<file path="config.mk">
export PLATFORM = ihp-sg13g2
export DESIGN_NAME = rr_handshake_arbiter_flat
export DESIGN_NICKNAME = d
export VERILOG_FILES = /design/src/rtl/rr_handshake_arbiter_if.sv /design/src/rtl/rr_handshake_arbiter.sv /design/src/flat_wrapper.sv
export SDC_FILE = /design/constraint.sdc
export NUM_CORES = 1
export LEC_CHECK = 0
export ABC_AREA = 1
export BUFFER_PORTS_ARGS = -buffer_cell sg13g2_buf_2
export CORE_AREA = 20 20 83 86
export CTS_BUF_LIST = sg13g2_buf_4
export DETAILED_ROUTE_END_ITERATION = 6
export DIE_AREA = 0 0 103 106
export PLACE_DENSITY = 0.53
export SETUP_SLACK_MARGIN = 0.3
export SYNTH_ARGS = -nofsm -noshare
export SYNTH_HDL_FRONTEND = slang
export SYNTH_SLANG_ARGS = --single-unit
</file>
<file path="constraint.sdc">
create_clock -name CLK -period 2.5 [get_ports CLK]
set_input_delay 0.125 -clock CLK [delete_from_list [all_inputs] [get_ports CLK]]
set_output_delay 0.125 -clock CLK [all_outputs]
set_load 0.02 [all_outputs]
</file>
<file path="src/rtl/rr_handshake_arbiter_if.sv">
// Ready/valid bundle between the requesting ports and the merged output channel.
// slave modport faces the arbiter; master modport faces whoever drives requests and consumes the output.
interface rr_handshake_arbiter_if #(
    parameter int N_PORTS    = 3,
    parameter int DATA_WIDTH = 4
);
    localparam int IDX_W = $clog2(N_PORTS);

    logic [N_PORTS-1:0]            in_valid;
    logic [N_PORTS-1:0]            in_ready;
    logic [N_PORTS*DATA_WIDTH-1:0] in_data;
    logic                          out_valid;
    logic                          out_ready;
    logic [DATA_WIDTH-1:0]         out_data;
    logic [IDX_W-1:0]              out_grant;

    modport slave (
        input  in_valid, in_data, out_ready,
        output in_ready, out_valid, out_data, out_grant
    );

    modport master (
        output in_valid, in_data, out_ready,
        input  in_ready, out_valid, out_data, out_grant
    );
endinterface

</file>
<file path="src/rtl/rr_handshake_arbiter.sv">
// Round-robin merge of N ready/valid ports into one registered output stage.
// Define RR_HANDSHAKE_ARBITER_ASSERT_EN to compile the embedded protocol assertions.
module rr_handshake_arbiter #(
    parameter int N_PORTS    = 3,
    parameter int DATA_WIDTH = 4
) (
    input  logic                   CLK,
    input  logic                   RESET,
    rr_handshake_arbiter_if.slave  bus
);
    localparam int IDX_W = $clog2(N_PORTS);

    logic [IDX_W-1:0]      ptr_r;
    logic                  out_valid_r;
    logic [DATA_WIDTH-1:0] out_data_r;
    logic [IDX_W-1:0]      out_grant_r;

    logic                  load_s;
    logic                  any_s;
    logic                  xfer_s;
    logic [IDX_W-1:0]      win_s;
    logic [N_PORTS-1:0]    in_ready_s;
    logic [DATA_WIDTH-1:0] win_data_s;

    // Scans ports starting at the priority pointer, wrapping modulo N_PORTS.
    function automatic logic [IDX_W-1:0] pick_winner(
        input logic [N_PORTS-1:0] req,
        input logic [IDX_W-1:0]   start
    );
        logic [IDX_W-1:0] win;
        logic             found;
        int               idx;
        win   = start;
        found = 1'b0;
        for (int k = 0; k < N_PORTS; k++) begin
            idx = (int'(start) + k) % N_PORTS;
            if (!found && req[idx]) begin
                win   = IDX_W'(idx);
                found = 1'b1;
            end
        end
        return win;
    endfunction

    assign load_s = !out_valid_r || bus.out_ready;
    assign any_s  = |bus.in_valid;
    assign xfer_s = load_s && any_s && !RESET;
    assign win_s  = pick_winner(bus.in_valid, ptr_r);

    // Grant decode and winner payload select; only the winner may see ready.
    always_comb begin
        in_ready_s = {N_PORTS{1'b0}};
        win_data_s = bus.in_data[int'(win_s)*DATA_WIDTH +: DATA_WIDTH];
        if (xfer_s) begin
            in_ready_s[win_s] = 1'b1;
        end else begin
            in_ready_s = {N_PORTS{1'b0}};
        end
    end

    // Output register and priority pointer; pointer advances only on an accepted grant.
    always_ff @(posedge CLK) begin
        if (RESET) begin
            out_valid_r <= 1'b0;
            out_data_r  <= {DATA_WIDTH{1'b0}};
            out_grant_r <= {IDX_W{1'b0}};
            ptr_r       <= {IDX_W{1'b0}};
        end else if (xfer_s) begin
            out_valid_r <= 1'b1;
            out_data_r  <= win_data_s;
            out_grant_r <= win_s;
            ptr_r       <= (win_s == IDX_W'(N_PORTS - 1)) ? {IDX_W{1'b0}} : win_s + IDX_W'(1);
        end else if (bus.out_ready) begin
            out_valid_r <= 1'b0;
        end else begin
            out_valid_r <= out_valid_r;
        end
    end

    assign bus.in_ready  = in_ready_s;
    assign bus.out_valid = out_valid_r;
    assign bus.out_data  = out_data_r;
    assign bus.out_grant = out_grant_r;

`ifdef RR_HANDSHAKE_ARBITER_ASSERT_EN
    a_ready_onehot0: assert property (@(posedge CLK) disable iff (RESET)
        $onehot0(bus.in_ready));

    a_out_hold: assert property (@(posedge CLK) disable iff (RESET)
        bus.out_valid && !bus.out_ready |=>
            $stable(bus.out_data) && $stable(bus.out_grant) && bus.out_valid);

    a_grant_range: assert property (@(posedge CLK) disable iff (RESET)
        int'(bus.out_grant) < N_PORTS);

    for (genvar i = 0; i < N_PORTS; i++) begin : g_in_stable
        a_in_stable: assert property (@(posedge CLK) disable iff (RESET)
            bus.in_valid[i] && !bus.in_ready[i] |=>
                bus.in_valid[i] && $stable(bus.in_data[i*DATA_WIDTH +: DATA_WIDTH]));
    end
`endif
endmodule

</file>
<file path="src/flat_wrapper.sv">
// flat-port wrapper written by rule: the top's interface ports become plain ports
module rr_handshake_arbiter_flat 
#(
    parameter int N_PORTS    = 3,
    parameter int DATA_WIDTH = 4
)
  (CLK, RESET, bus_in_valid, bus_in_data, bus_out_ready, bus_in_ready, bus_out_valid, bus_out_data, bus_out_grant);
  rr_handshake_arbiter_if #(.N_PORTS(N_PORTS), .DATA_WIDTH(DATA_WIDTH)) bus_i ();
  input  logic CLK;
  input  logic RESET;
  input wire logic [$bits(bus_i.in_valid)-1:0] bus_in_valid;
  input wire logic [$bits(bus_i.in_data)-1:0] bus_in_data;
  input wire logic [$bits(bus_i.out_ready)-1:0] bus_out_ready;
  output wire logic [$bits(bus_i.in_ready)-1:0] bus_in_ready;
  output wire logic [$bits(bus_i.out_valid)-1:0] bus_out_valid;
  output wire logic [$bits(bus_i.out_data)-1:0] bus_out_data;
  output wire logic [$bits(bus_i.out_grant)-1:0] bus_out_grant;
  assign bus_i.in_valid = bus_in_valid;
  assign bus_i.in_data = bus_in_data;
  assign bus_i.out_ready = bus_out_ready;
  assign bus_in_ready = bus_i.in_ready;
  assign bus_out_valid = bus_i.out_valid;
  assign bus_out_data = bus_i.out_data;
  assign bus_out_grant = bus_i.out_grant;
  rr_handshake_arbiter #(.N_PORTS(N_PORTS), .DATA_WIDTH(DATA_WIDTH)) u_core (.CLK(CLK), .RESET(RESET), .bus(bus_i));
endmodule
</file>
==> impl_metrics.json, run 1 <==
{
  "area_delta_synth_final_pct": 24.32,
  "fin_crit_ps": 1675,
  "arrival_ps": 1550,
  "nWellTaps": 0,
  "setup_viol": 0,
  "timing.final.crit_share": 0.6699,
  "power_density_nw_per_um2": 329.9,
  "hold_depth": 4,
  "ctsHoldBuffers": 0,
  "place_congestion": 0.5477,
  "grt_pass1_vias": 823,
  "path_max_fanout": 8,
  "postCtsSetupRepairBufs": 0,
  "layout_setup_ws_ps": 825.2,
  "pwr-share-seq": 0.436,
  "route.detailed.drc": 0,
  "grt-ovfl-total": 0,
  "n_fill_cell": 263,
  "slowest_delay_ps": 270,
  "r2r-start": "u_core.ptr_r[1]",
  "numPortBuffers": 27,
  "worst_pin_slew_ps": 366.5,
  "layout_commonest_cell": "buf_2",
  "nNetsFinal": 174,
  "clock_sinks": 9,
  "die-area_um2": 10920,
  "routedWlPerCell_um": 18.44,
  "post-place-ws_ps": 939.2,
  "wl_um": 2858,
  "p_clk_frac": 0.140,
  "peakVddDrop_mv": 2.098,
  "switchingPower_uw": 187.7,
  "dr.pass1.iters": 4,
  "power.internal_uw": 362.9,
  "drt_iter0_drc": 34,
  "fmax_mhz": 597.1,
  "start_kind": "register",
  "cts-htree-levels": 1,
  "grt_max_degree": 9,
  "cts_tree": "built",
  "yosysUniqueCellTypes": 19,
  "yosys_warnings": 1,
  "rows": 16,
  "cts_made_buffers": 3,
  "fin_setup_tns_ps": 0,
  "avgSynthCellArea_um2": 11.68,
  "core-area_um2": 3774,
  "cts-resized-gates": 0,
  "start_util": 0.3558,
  "p_leak_nw": 132.7,
  "critical_path.top_delay_family": "simple AND/OR/NAND/NOR gates",
  "drv_fanout": 0,
  "min_path_type": "in -> reg",
  "layout_common_cells": "buf_2 (27), nand2_1 (25), nand3_1 (21), inv_1 (14), nor2b_1 (11)",
  "grt_usage": 0.03988,
  "clock_latency_ps": 160,
  "finalHoldViolations": 0,
  "clock_path_buffers": 2,
  "ioPinCount": 28,
  "cp_slowest_cell": "dfrbpq_1",
  "multi_input_area_um2": 769.3,
  "skew_ps": 2.658,
  "holdPathEnd": "u_core.bus.out_valid",
  "dpl.hpwl_um": 2428,
  "antennaDiodeCount": 0,
  "path_clk_slew_ps": 40,
  "switching_share": 0.3408,
  "hp-start": "bus_out_ready",
  "drtAntennaViolNets": 0,
  "root_buffer": "buf_4",
  "yosysSeqAreaShare": 0.3284,
  "antenna_found_initial": 0,
  "grt_pass1_wl_um": 4788,
  "relSlewSlack": 0.8538,
  "synth_area_um2": 1343,
  "ys_seq_elements": 9,
  "path_cells": "xor2_1 -> nor2b_1 -> nor2_2 -> nand3_1 -> nand3_1 -> nand2_1 -> nor2_1 -> nand2_1 -> inv_1 -> buf_2",
  "p_comb_frac": 0.425,
  "reg2reg_slack_ps": 940,
  "drive_gt1_frac": 0.2258,
  "slew_violations": 0,
  "viasPerCell": 5.071,
  "dieWidth_um": 103,
  "critPathKind": "reg -> out",
  "reg2regPathDepth": 11,
  "cp-end-kind": "primary output",
  "vias": 786,
  "reg2reg_to": "u_core.bus.out_data[1]",
  "die_height_um": 106,
  "synth_cells": 115,
  "outcome": "completed",
  "maxCapViolations": 0,
  "crit_buf_inv": 2,
  "cp_data_required_time_ps": 2380,
  "ff_latch_area_um2": 440.9,
  "rsz0062_at_grt": "no"
}
## stage by stage
step           hold WS, ps  instances  total power, mW    util  area [um2]
6_report             172.4        155           0.5508  0.4423        1669
5_1_grt              185.1        155           0.5990  0.4423        1669
4_1_cts              171.4        155           0.5582  0.4423        1669
3_5_place_dp         296.6        151           0.4786  0.4293        1620
3_3_place_gp         298.6        151           0.4806  0.4293        1620
2_1_floorplan        267.6        123           0.4140       -        1401
## per-layer routing
metal	vias to the layer above	wire length, um	GRT usage	part of all wire
Metal5	-	0	0	0
Metal4	0	9	0	0.0031
Metal3	4	1280	0.06188	0.45
Metal2	335	1567	0.1039	0.55
Metal1	447	-	-	-
## worst register-to-register path, stage delays in order, from the launching register on
cell and delay, ps:
dfrbpq_1 270, xor2_1 210, nor2b_1 70, nor2_2 100, nand3_1 180, nor2_1 140, nor2_2 90, buf_1 130
nand3_1 60, nand2_1 70, nor2_1 80, nor2b_1 40
## cell type report
class                      count  area share
multi-input combinational     89      0.4609
sequential                     9      0.2641
timing repair buffer          31      0.1641
inverter                      13     0.04239
tie                            9     0.03913
clock buffer                   3     0.02609
clock inverter                 1    0.003261
## cells in the mapped netlist
master     n  area (um2)
nand2_1   25       181.4
nand3_1   21       190.5
inv_1     13       70.76
nor2b_1   11       99.79
dfrbpq_1   9       440.9
nor2_1     9       65.32
a21oi_1    7       63.50
o21ai_1    4       36.29
nor2_2     3       32.66
buf_8      2       47.17
nand2b_1   2       18.14
nor3_1     2       18.14
buf_1      1       7.258
nand2_2    1       10.89
nand4_1    1       10.89
nor2b_2    1       12.70
tiehi      1       7.258
xnor2_1    1       14.52
xor2_1     1       14.52
## worst max path at each step
stage	startpoint	slack, ps	end	cells past startpoint
6_report	u_core.ptr_r[1]	830	bus_in_ready[0]	10
3_5_place_dp	u_core.ptr_r[1]	940	u_core.bus.out_data[2]	11
5_1_grt	u_core.ptr_r[1]	600	bus_in_ready[0]	10
4_1_cts	u_core.ptr_r[1]	790	bus_in_ready[0]	10
2_1_floorplan	u_core.ptr_r[1]	1240	u_core.bus.out_grant[1]	11
3_3_place_gp	u_core.ptr_r[1]	930	u_core.bus.out_data[1]	11
## power by group through the flow
stage | clock, mW | sequential, mW | combinational [mW]
floorplan | 0 | 0.248 | 0.166
global placement | 0 | 0.242 | 0.239
detailed placement | 0 | 0.242 | 0.236
CTS | 0.0803 | 0.240 | 0.238
global route | 0.0866 | 0.242 | 0.270
finish | 0.0769 | 0.240 | 0.234
## logic make-up after synthesis
logic type                count (synthesis)  share of synthesized area
AOI/OAI and AO/OA                        11                    0.07432
xor gates and xnor gates                  2                    0.02162
buffers and inverters                    16                    0.09324
DFF                                       9                     0.3284
other                                     1                   0.005405
and+or+nand+nor                          76                     0.4770
## flip-flops by register name, summed over array words and instances, names as in the netlist
| name | cells |
|---|---|
| u_core.bus.out_data | 4 |
| u_core.ptr_r | 2 |
| u_core.bus.out_valid | 1 |
| u_core.bus.out_grant | 2 |
Note: power is estimated with default switching activity, not from simulation.
==> inputs of run 2 (changes only) <==
PLACE_DENSITY = 0.55   (was 0.53)
clock period = 1.5 ns   (was 2.5 ns; I/O delays follow)
==> run 2 against run 1 <==
Net effect: first-iteration DRC count increased by 15%; hold slack worse by 76 ps; register-to-register slack worse by 910 ps; power is 100% higher.
==> impl_metrics.json, run 2 (synthesis results as in run 1) <==
{
  "cts_made_buffers": 3,
  "p_leak_nw": 118.0,
  "area_delta_synth_final_pct": 49.19,
  "slew_violations": 0,
  "clock_path_buffers": 2,
  "path_cells": "xor2_1 -> nor2b_1 -> nor2_2 -> buf_1 -> buf_1 -> nand3_1 -> nand2_2 -> nor2b_2 -> nor2_2 -> buf_8 -> nand3_1 -> nand2_2 -> nor2_2 -> nor2b_1",
  "metal3_length_um": 1375,
  "start_kind": "register",
  "hold_depth": 2,
  "critPathKind": "reg -> reg",
  "holdPathEnd": "u_core.bus.out_grant[1]",
  "cts_tree": "built",
  "crit_buf_inv": 3,
  "ff_latch_area_um2": 444.5,
  "fin_crit_ps": 1470,
  "slowest_delay_ps": 230,
  "reg2regPathDepth": 14,
  "drive_gt1_frac": 0.3785,
  "outcome": "completed",
  "grt-ovfl-total": 0,
  "skew_ps": 4.102,
  "dr.pass1.iters": 4,
  "vias": 872,
  "metal2_length_um": 1810,
  "power_density_nw_per_um2": 562.0,
  "reg2reg_to": "u_core.bus.out_data[1]",
  "min_path_type": "in -> reg",
  "ctsHoldBuffers": 0,
  "r2r-start": "u_core.ptr_r[0]",
  "hp-start": "RESET",
  "nWellTaps": 0,
  "nNetsFinal": 196,
  "arrival_ps": 1510,
  "grt_pass1_wl_um": 5112,
  "worst_pin_slew_ps": 168.5,
  "drtAntennaViolNets": 0,
  "route.detailed.drc": 0,
  "grt_usage": 0.04200,
  "place_congestion": 0.5695,
  "die-area_um2": 10920,
  "finalHoldViolations": 0,
  "cp-end-kind": "register",
  "start_util": 0.3558,
  "routed-wl-metal4_um": 46,
  "numPortBuffers": 27,
  "cp_slowest_cell": "dfrbpq_2",
  "cts-htree-levels": 1,
  "path_clk_slew_ps": 40,
  "cp_data_required_time_ps": 1540,
  "largest_reg_flops": 4,
  "worst_path_most_repeated_cell": "nor2_2",
  "peakVddDrop_mv": 6.829,
  "n_fill_cell": 252,
  "ioPinCount": 28,
  "total_power_mw": 1.126,
  "path_max_fanout": 8,
  "grt_max_degree": 9,
  "layout_commonest_cell": "buf_2",
  "grt_pass1_vias": 883,
  "antenna_found_initial": 0,
  "clock_latency_ps": 160,
  "reg2reg_slack_ps": 30,
  "viasPerCell": 4.927,
  "root_buffer": "buf_4",
  "core-area_um2": 3774,
  "setup_viol": 0,
  "relSlewSlack": 0.9328,
  "dp_cells": 152,
  "dpl.hpwl_um": 2505,
  "routedWlPerCell_um": 18.25,
  "dieWidth_um": 103,
  "clock_sinks": 9,
  "multi_input_area_um2": 849.1,
  "antennaDiodeCount": 0,
  "wl_um": 3231,
  "critical_path.top_delay_family": "simple AND/OR/NAND/NOR gates",
  "rsz0062_at_grt": "yes",
  "drv_fanout": 0,
  "maxCapViolations": 0,
  "layout_common_cells": "buf_2 (28), nand3_1 (21), buf_1 (20), nand2_1 (18)",
  "die_height_um": 106,
  "timing.final.crit_share": 0.9800,
  "rows": 16,
  "fmax_mhz": 680.3,
  "drt_iter0_drc": 39,
  "stdcell_count": 177
}
-- run 2: cell count changes in the layout (fill, tap and decap cells not counted), sizes merged --
| cell | change |
|---|---|
| buf | +22 |
-- run 2: report_power, final --
group | internal, mW | switching [mW]
logic | 0.289 | 0.308
clock network | 0.0752 | 0.0520
registers | 0.381 | 0.0203
-- run 2: how the worst max path moves through the flow --
stage / start / endpoint / slack [ps] / depth (start not counted)
4_1_cts: u_core.ptr_r[0] / u_core.bus.out_data[1] / 100 / 13
5_1_grt: u_core.ptr_r[0] / u_core.bus.out_data[1] / -100 / 14
3_3_place_gp: u_core.ptr_r[1] / u_core.bus.out_data[0] / 40 / 13
6_report: u_core.ptr_r[0] / u_core.bus.out_data[1] / 30 / 14
3_5_place_dp: u_core.ptr_r[1] / u_core.bus.out_data[1] / -10 / 12
2_1_floorplan: u_core.ptr_r[1] / u_core.bus.out_data[0] / 240 / 12
-- run 2: worst register-to-register path, stage by stage, from the launching register on --
cell      delay [ps]
dfrbpq_2         230
xor2_1           160
nor2b_1           70
nor2_2            80
buf_1             90
buf_1             70
nand3_1          130
nand2_2           60
nor2b_2           40
nor2_2            90
buf_8            100
nand3_1           90
nand2_2           60
nor2_2            40
nor2b_1           50
-- run 2: final cells by class --
class	count	area share
flip-flops and latches	9	0.2219
repair buffers	53	0.2582
clock buffers	3	0.02174
tie cells	9	0.03261
multi-input cells	89	0.4239
inverters	13	0.03895
clock inverters	1	0.002717
-- run 2: what timing repair did --
item,in CTS,in global routing
setup buffers,16,5
resized for setup,16,14
pin swaps,7,16
endpoints found under the setup margin,11,11
-- run 2: layer usage --
metal / share of wire / up-vias / global-route usage
Metal1: - / 491 / -
Metal2: 0.56 / 365 / 0.1099
Metal3: 0.43 / 16 / 0.06485
Metal4: 0.014 / 0 / 0
Metal5: 0 / - / 0
-- run 2: through the flow --
| stage | hold slack (ps) | cell area (um2) | util | TNS, ps | setup slack (ps) |
|---|---|---|---|---|---|
| 2_1_floorplan | 217.6 | 1410 | - | 0 | 243.9 |
| 5_1_grt | 99.29 | 2003 | 0.5308 | -601.9 | -103.5 |
| 6_report | 96.07 | 2003 | 0.5308 | 0 | 30.05 |
| 4_1_cts | 80.23 | 1900 | 0.5034 | 0 | 95.09 |
| 3_5_place_dp | 252.6 | 1660 | 0.4399 | -16.79 | -10.99 |
| 3_3_place_gp | 245.3 | 1660 | 0.4399 | 0 | 37.39 |
==> inputs of run 3 (changes only) <==
CTS_CLUSTER_SIZE = 6   (was default)
GPL_TIMING_DRIVEN = 0   (was default)
==> run 3 against run 2 <==
Net effect: the run now ends with negative setup slack unresolved; register-to-register slack got worse by 30 ps; sequential share of layout area down 0.64 points; first-iteration DRC count up 26%; final area grew 2.5%; flip-flop and latch count did not move; fmax is 2.0% lower; final cell count increased by 1.1%; power increased by 3.4%; global-route usage grew 0.12 points; combinational power grew 8.0%; worst setup slack got worse by 30 ps; critical endpoint is now bus_in_ready[2].
==> impl_metrics.json, run 3 (synthesis results as in run 1) <==
{
  "outcome": "complete, but fails checks",
  "violations": "negative setup slack",
  "min_path_type": "in -> reg",
  "slew_violations": 0,
  "cts-htree-levels": 1,
  "grt_usage": 0.04316,
  "route.detailed.drc": 0,
  "timing.final.crit_share": 1.000,
  "dpl.hpwl_um": 2484,
  "core-area_um2": 3774,
  "cts_tree": "built",
  "design_area_um2": 2054,
  "cts_made_buffers": 3,
  "grt_pass1_wl_um": 5371,
  "stdcell_count": 179,
  "power_density_nw_per_um2": 567.0,
  "worst_path_most_repeated_cell": "buf_8",
  "cp_slowest_cell": "dfrbpq_1",
  "hold_depth": 2,
  "grtUsagemetal2": 0.1071,
  "peakVddDrop_mv": 7.061,
  "fin_setup_tns_ps": -0.4083,
  "worst_pin_slew_ps": 390.3,
  "fin_crit_ps": 1500,
  "reg2regPathDepth": 15,
  "slowest_delay_ps": 190,
  "ioPinCount": 28,
  "numPortBuffers": 26,
  "start_util": 0.3558,
  "layout_setup_ws_ps": -0.4083,
  "postLayoutCoreUtil": 0.5442,
  "ctsHoldBuffers": 0,
  "drv_fanout": 0,
  "post-place-ws_ps": -49.76,
  "clock_latency_ps": 160,
  "place_congestion": 0.5541,
  "largest_reg_flops": 4,
  "clock_path_buffers": 2,
  "path_max_fanout": 8,
  "start_kind": "register",
  "wl_um": 3408,
  "area_delta_synth_final_pct": 52.97,
  "metal3_usage": 0.06715,
  "use_metal4": 0.005057,
  "clock_sinks": 9,
  "grt-ovfl-total": 0,
  "rsz0062_at_grt": "yes",
  "fmax_mhz": 666.5,
  "antennaDiodeCount": 0,
  "grt-busiest-layer": "Metal2",
  "die_height_um": 106,
  "path_cells": "buf_8 -> xor2_1 -> nor2b_1 -> nor2_2 -> nand3_1 -> buf_2 -> nand2_1 -> nor2b_2 -> nor2b_2 -> buf_8 -> nor2_2 -> buf_8",
  "r2r-start": "u_core.ptr_r[1]",
  "critPathKind": "reg -> out",
  "dr.pass1.iters": 4,
  "layout_common_cells": "buf_2 (25), buf_1 (22), nand3_1 (21), nand2_1 (18)",
  "p_leak_nw": 118.8,
  "hp-start": "RESET",
  "layout_commonest_cell": "buf_2",
  "drt_iter0_drc": 49,
  "routedWlPerCell_um": 19.04,
  "arrival_ps": 1430,
  "dieWidth_um": 103,
  "grt_max_degree": 9,
  "vias": 907,
  "root_buffer": "buf_4",
  "cp-end-kind": "primary output",
  "relSlewSlack": 0.8443,
  "viasPerCell": 5.067,
  "path_clk_slew_ps": 40,
  "worstSetupStartpoint": "u_core.ptr_r[1]",
  "cp_data_required_time_ps": 1420,
  "setup_viol": 1,
  "finalHoldViolations": 0,
  "antenna_found_initial": 0,
  "drive_gt1_frac": 0.3631,
  "rows": 16,
  "drtAntennaViolNets": 0,
  "grt_pass1_vias": 927,
  "n_fill_cell": 238,
  "maxCapViolations": 0,
  "die-area_um2": 10920,
  "skew_ps": 1.340,
  "place_area_um2": 1675,
  "nWellTaps": 0,
  "nNetsFinal": 198,
  "dp_cells": 153
}
run 3: cell types whose count changed in the layout (fill, tap and decap cells not counted):
cell	before	now
a21oi_1	3	4
a21oi_2	4	3
buf_1	20	22
buf_2	28	25
buf_8	5	8
dfrbpq_1	7	8
dfrbpq_2	2	1
run 3: where the power goes:
part / total, mW / switching, mW / internal, mW
Combinational: 0.645 / 0.326 / 0.319
Clock: 0.128 / 0.0525 / 0.0752
Sequential: 0.392 / 0.0120 / 0.380
run 3: metrics by stage:
stage	total power, mW	hold WS (ps)
after floorplan	0.6941	217.6
after global placement	0.8021	293.3
after detailed placement	0.8238	215.1
after CTS	1.075	67.32
after global routing	1.242	71.74
final	1.165	67.55
run 3: path summary, 6_finish.rpt:
| path | end | slack (ps) |
|---|---|---|
| min | u_core.bus.out_grant[0] | 70 |
| min reg2reg | u_core.bus.out_grant[0] | 310 |
| max reg2reg | u_core.bus.out_data[2] | -0.4 |
| max | bus_in_ready[2] | -0.4 |
run 3: cell type report:
class | instances | area, um2 | area share
inverter | 13 | 78.02 | 0.03799
clock inverter | 1 | 5.443 | 0.002650
buffer | 3 | 54.43 | 0.02650
clock buffer | 3 | 43.55 | 0.02120
tie | 9 | 65.32 | 0.03180
multi-input combinational | 89 | 843.7 | 0.4108
timing repair buffer | 52 | 520.7 | 0.2535
sequential | 9 | 442.7 | 0.2155
run 3: metal layers:
layer	wire length [um]	vias to the layer above
Metal5	0	-
Metal4	117	0
Metal3	1457	12
Metal2	1833	403
Metal1	-	492
run 3: worst max-delay path, delay by kind of cell, from the launching register on:
kind,cells,cell delay (ps)
simple gates,7,520
buf+inv,4,400
flops,1,190
xor+xnor,1,140
run 3: repair_timing:
item / 4_1_cts / 5_1_grt
resized for setup: 19 / 14
setup buffers: 12 / 10
pin swaps: 4 / 13
endpoints found under the setup margin: 11 / 11
cloned: 0 / 0
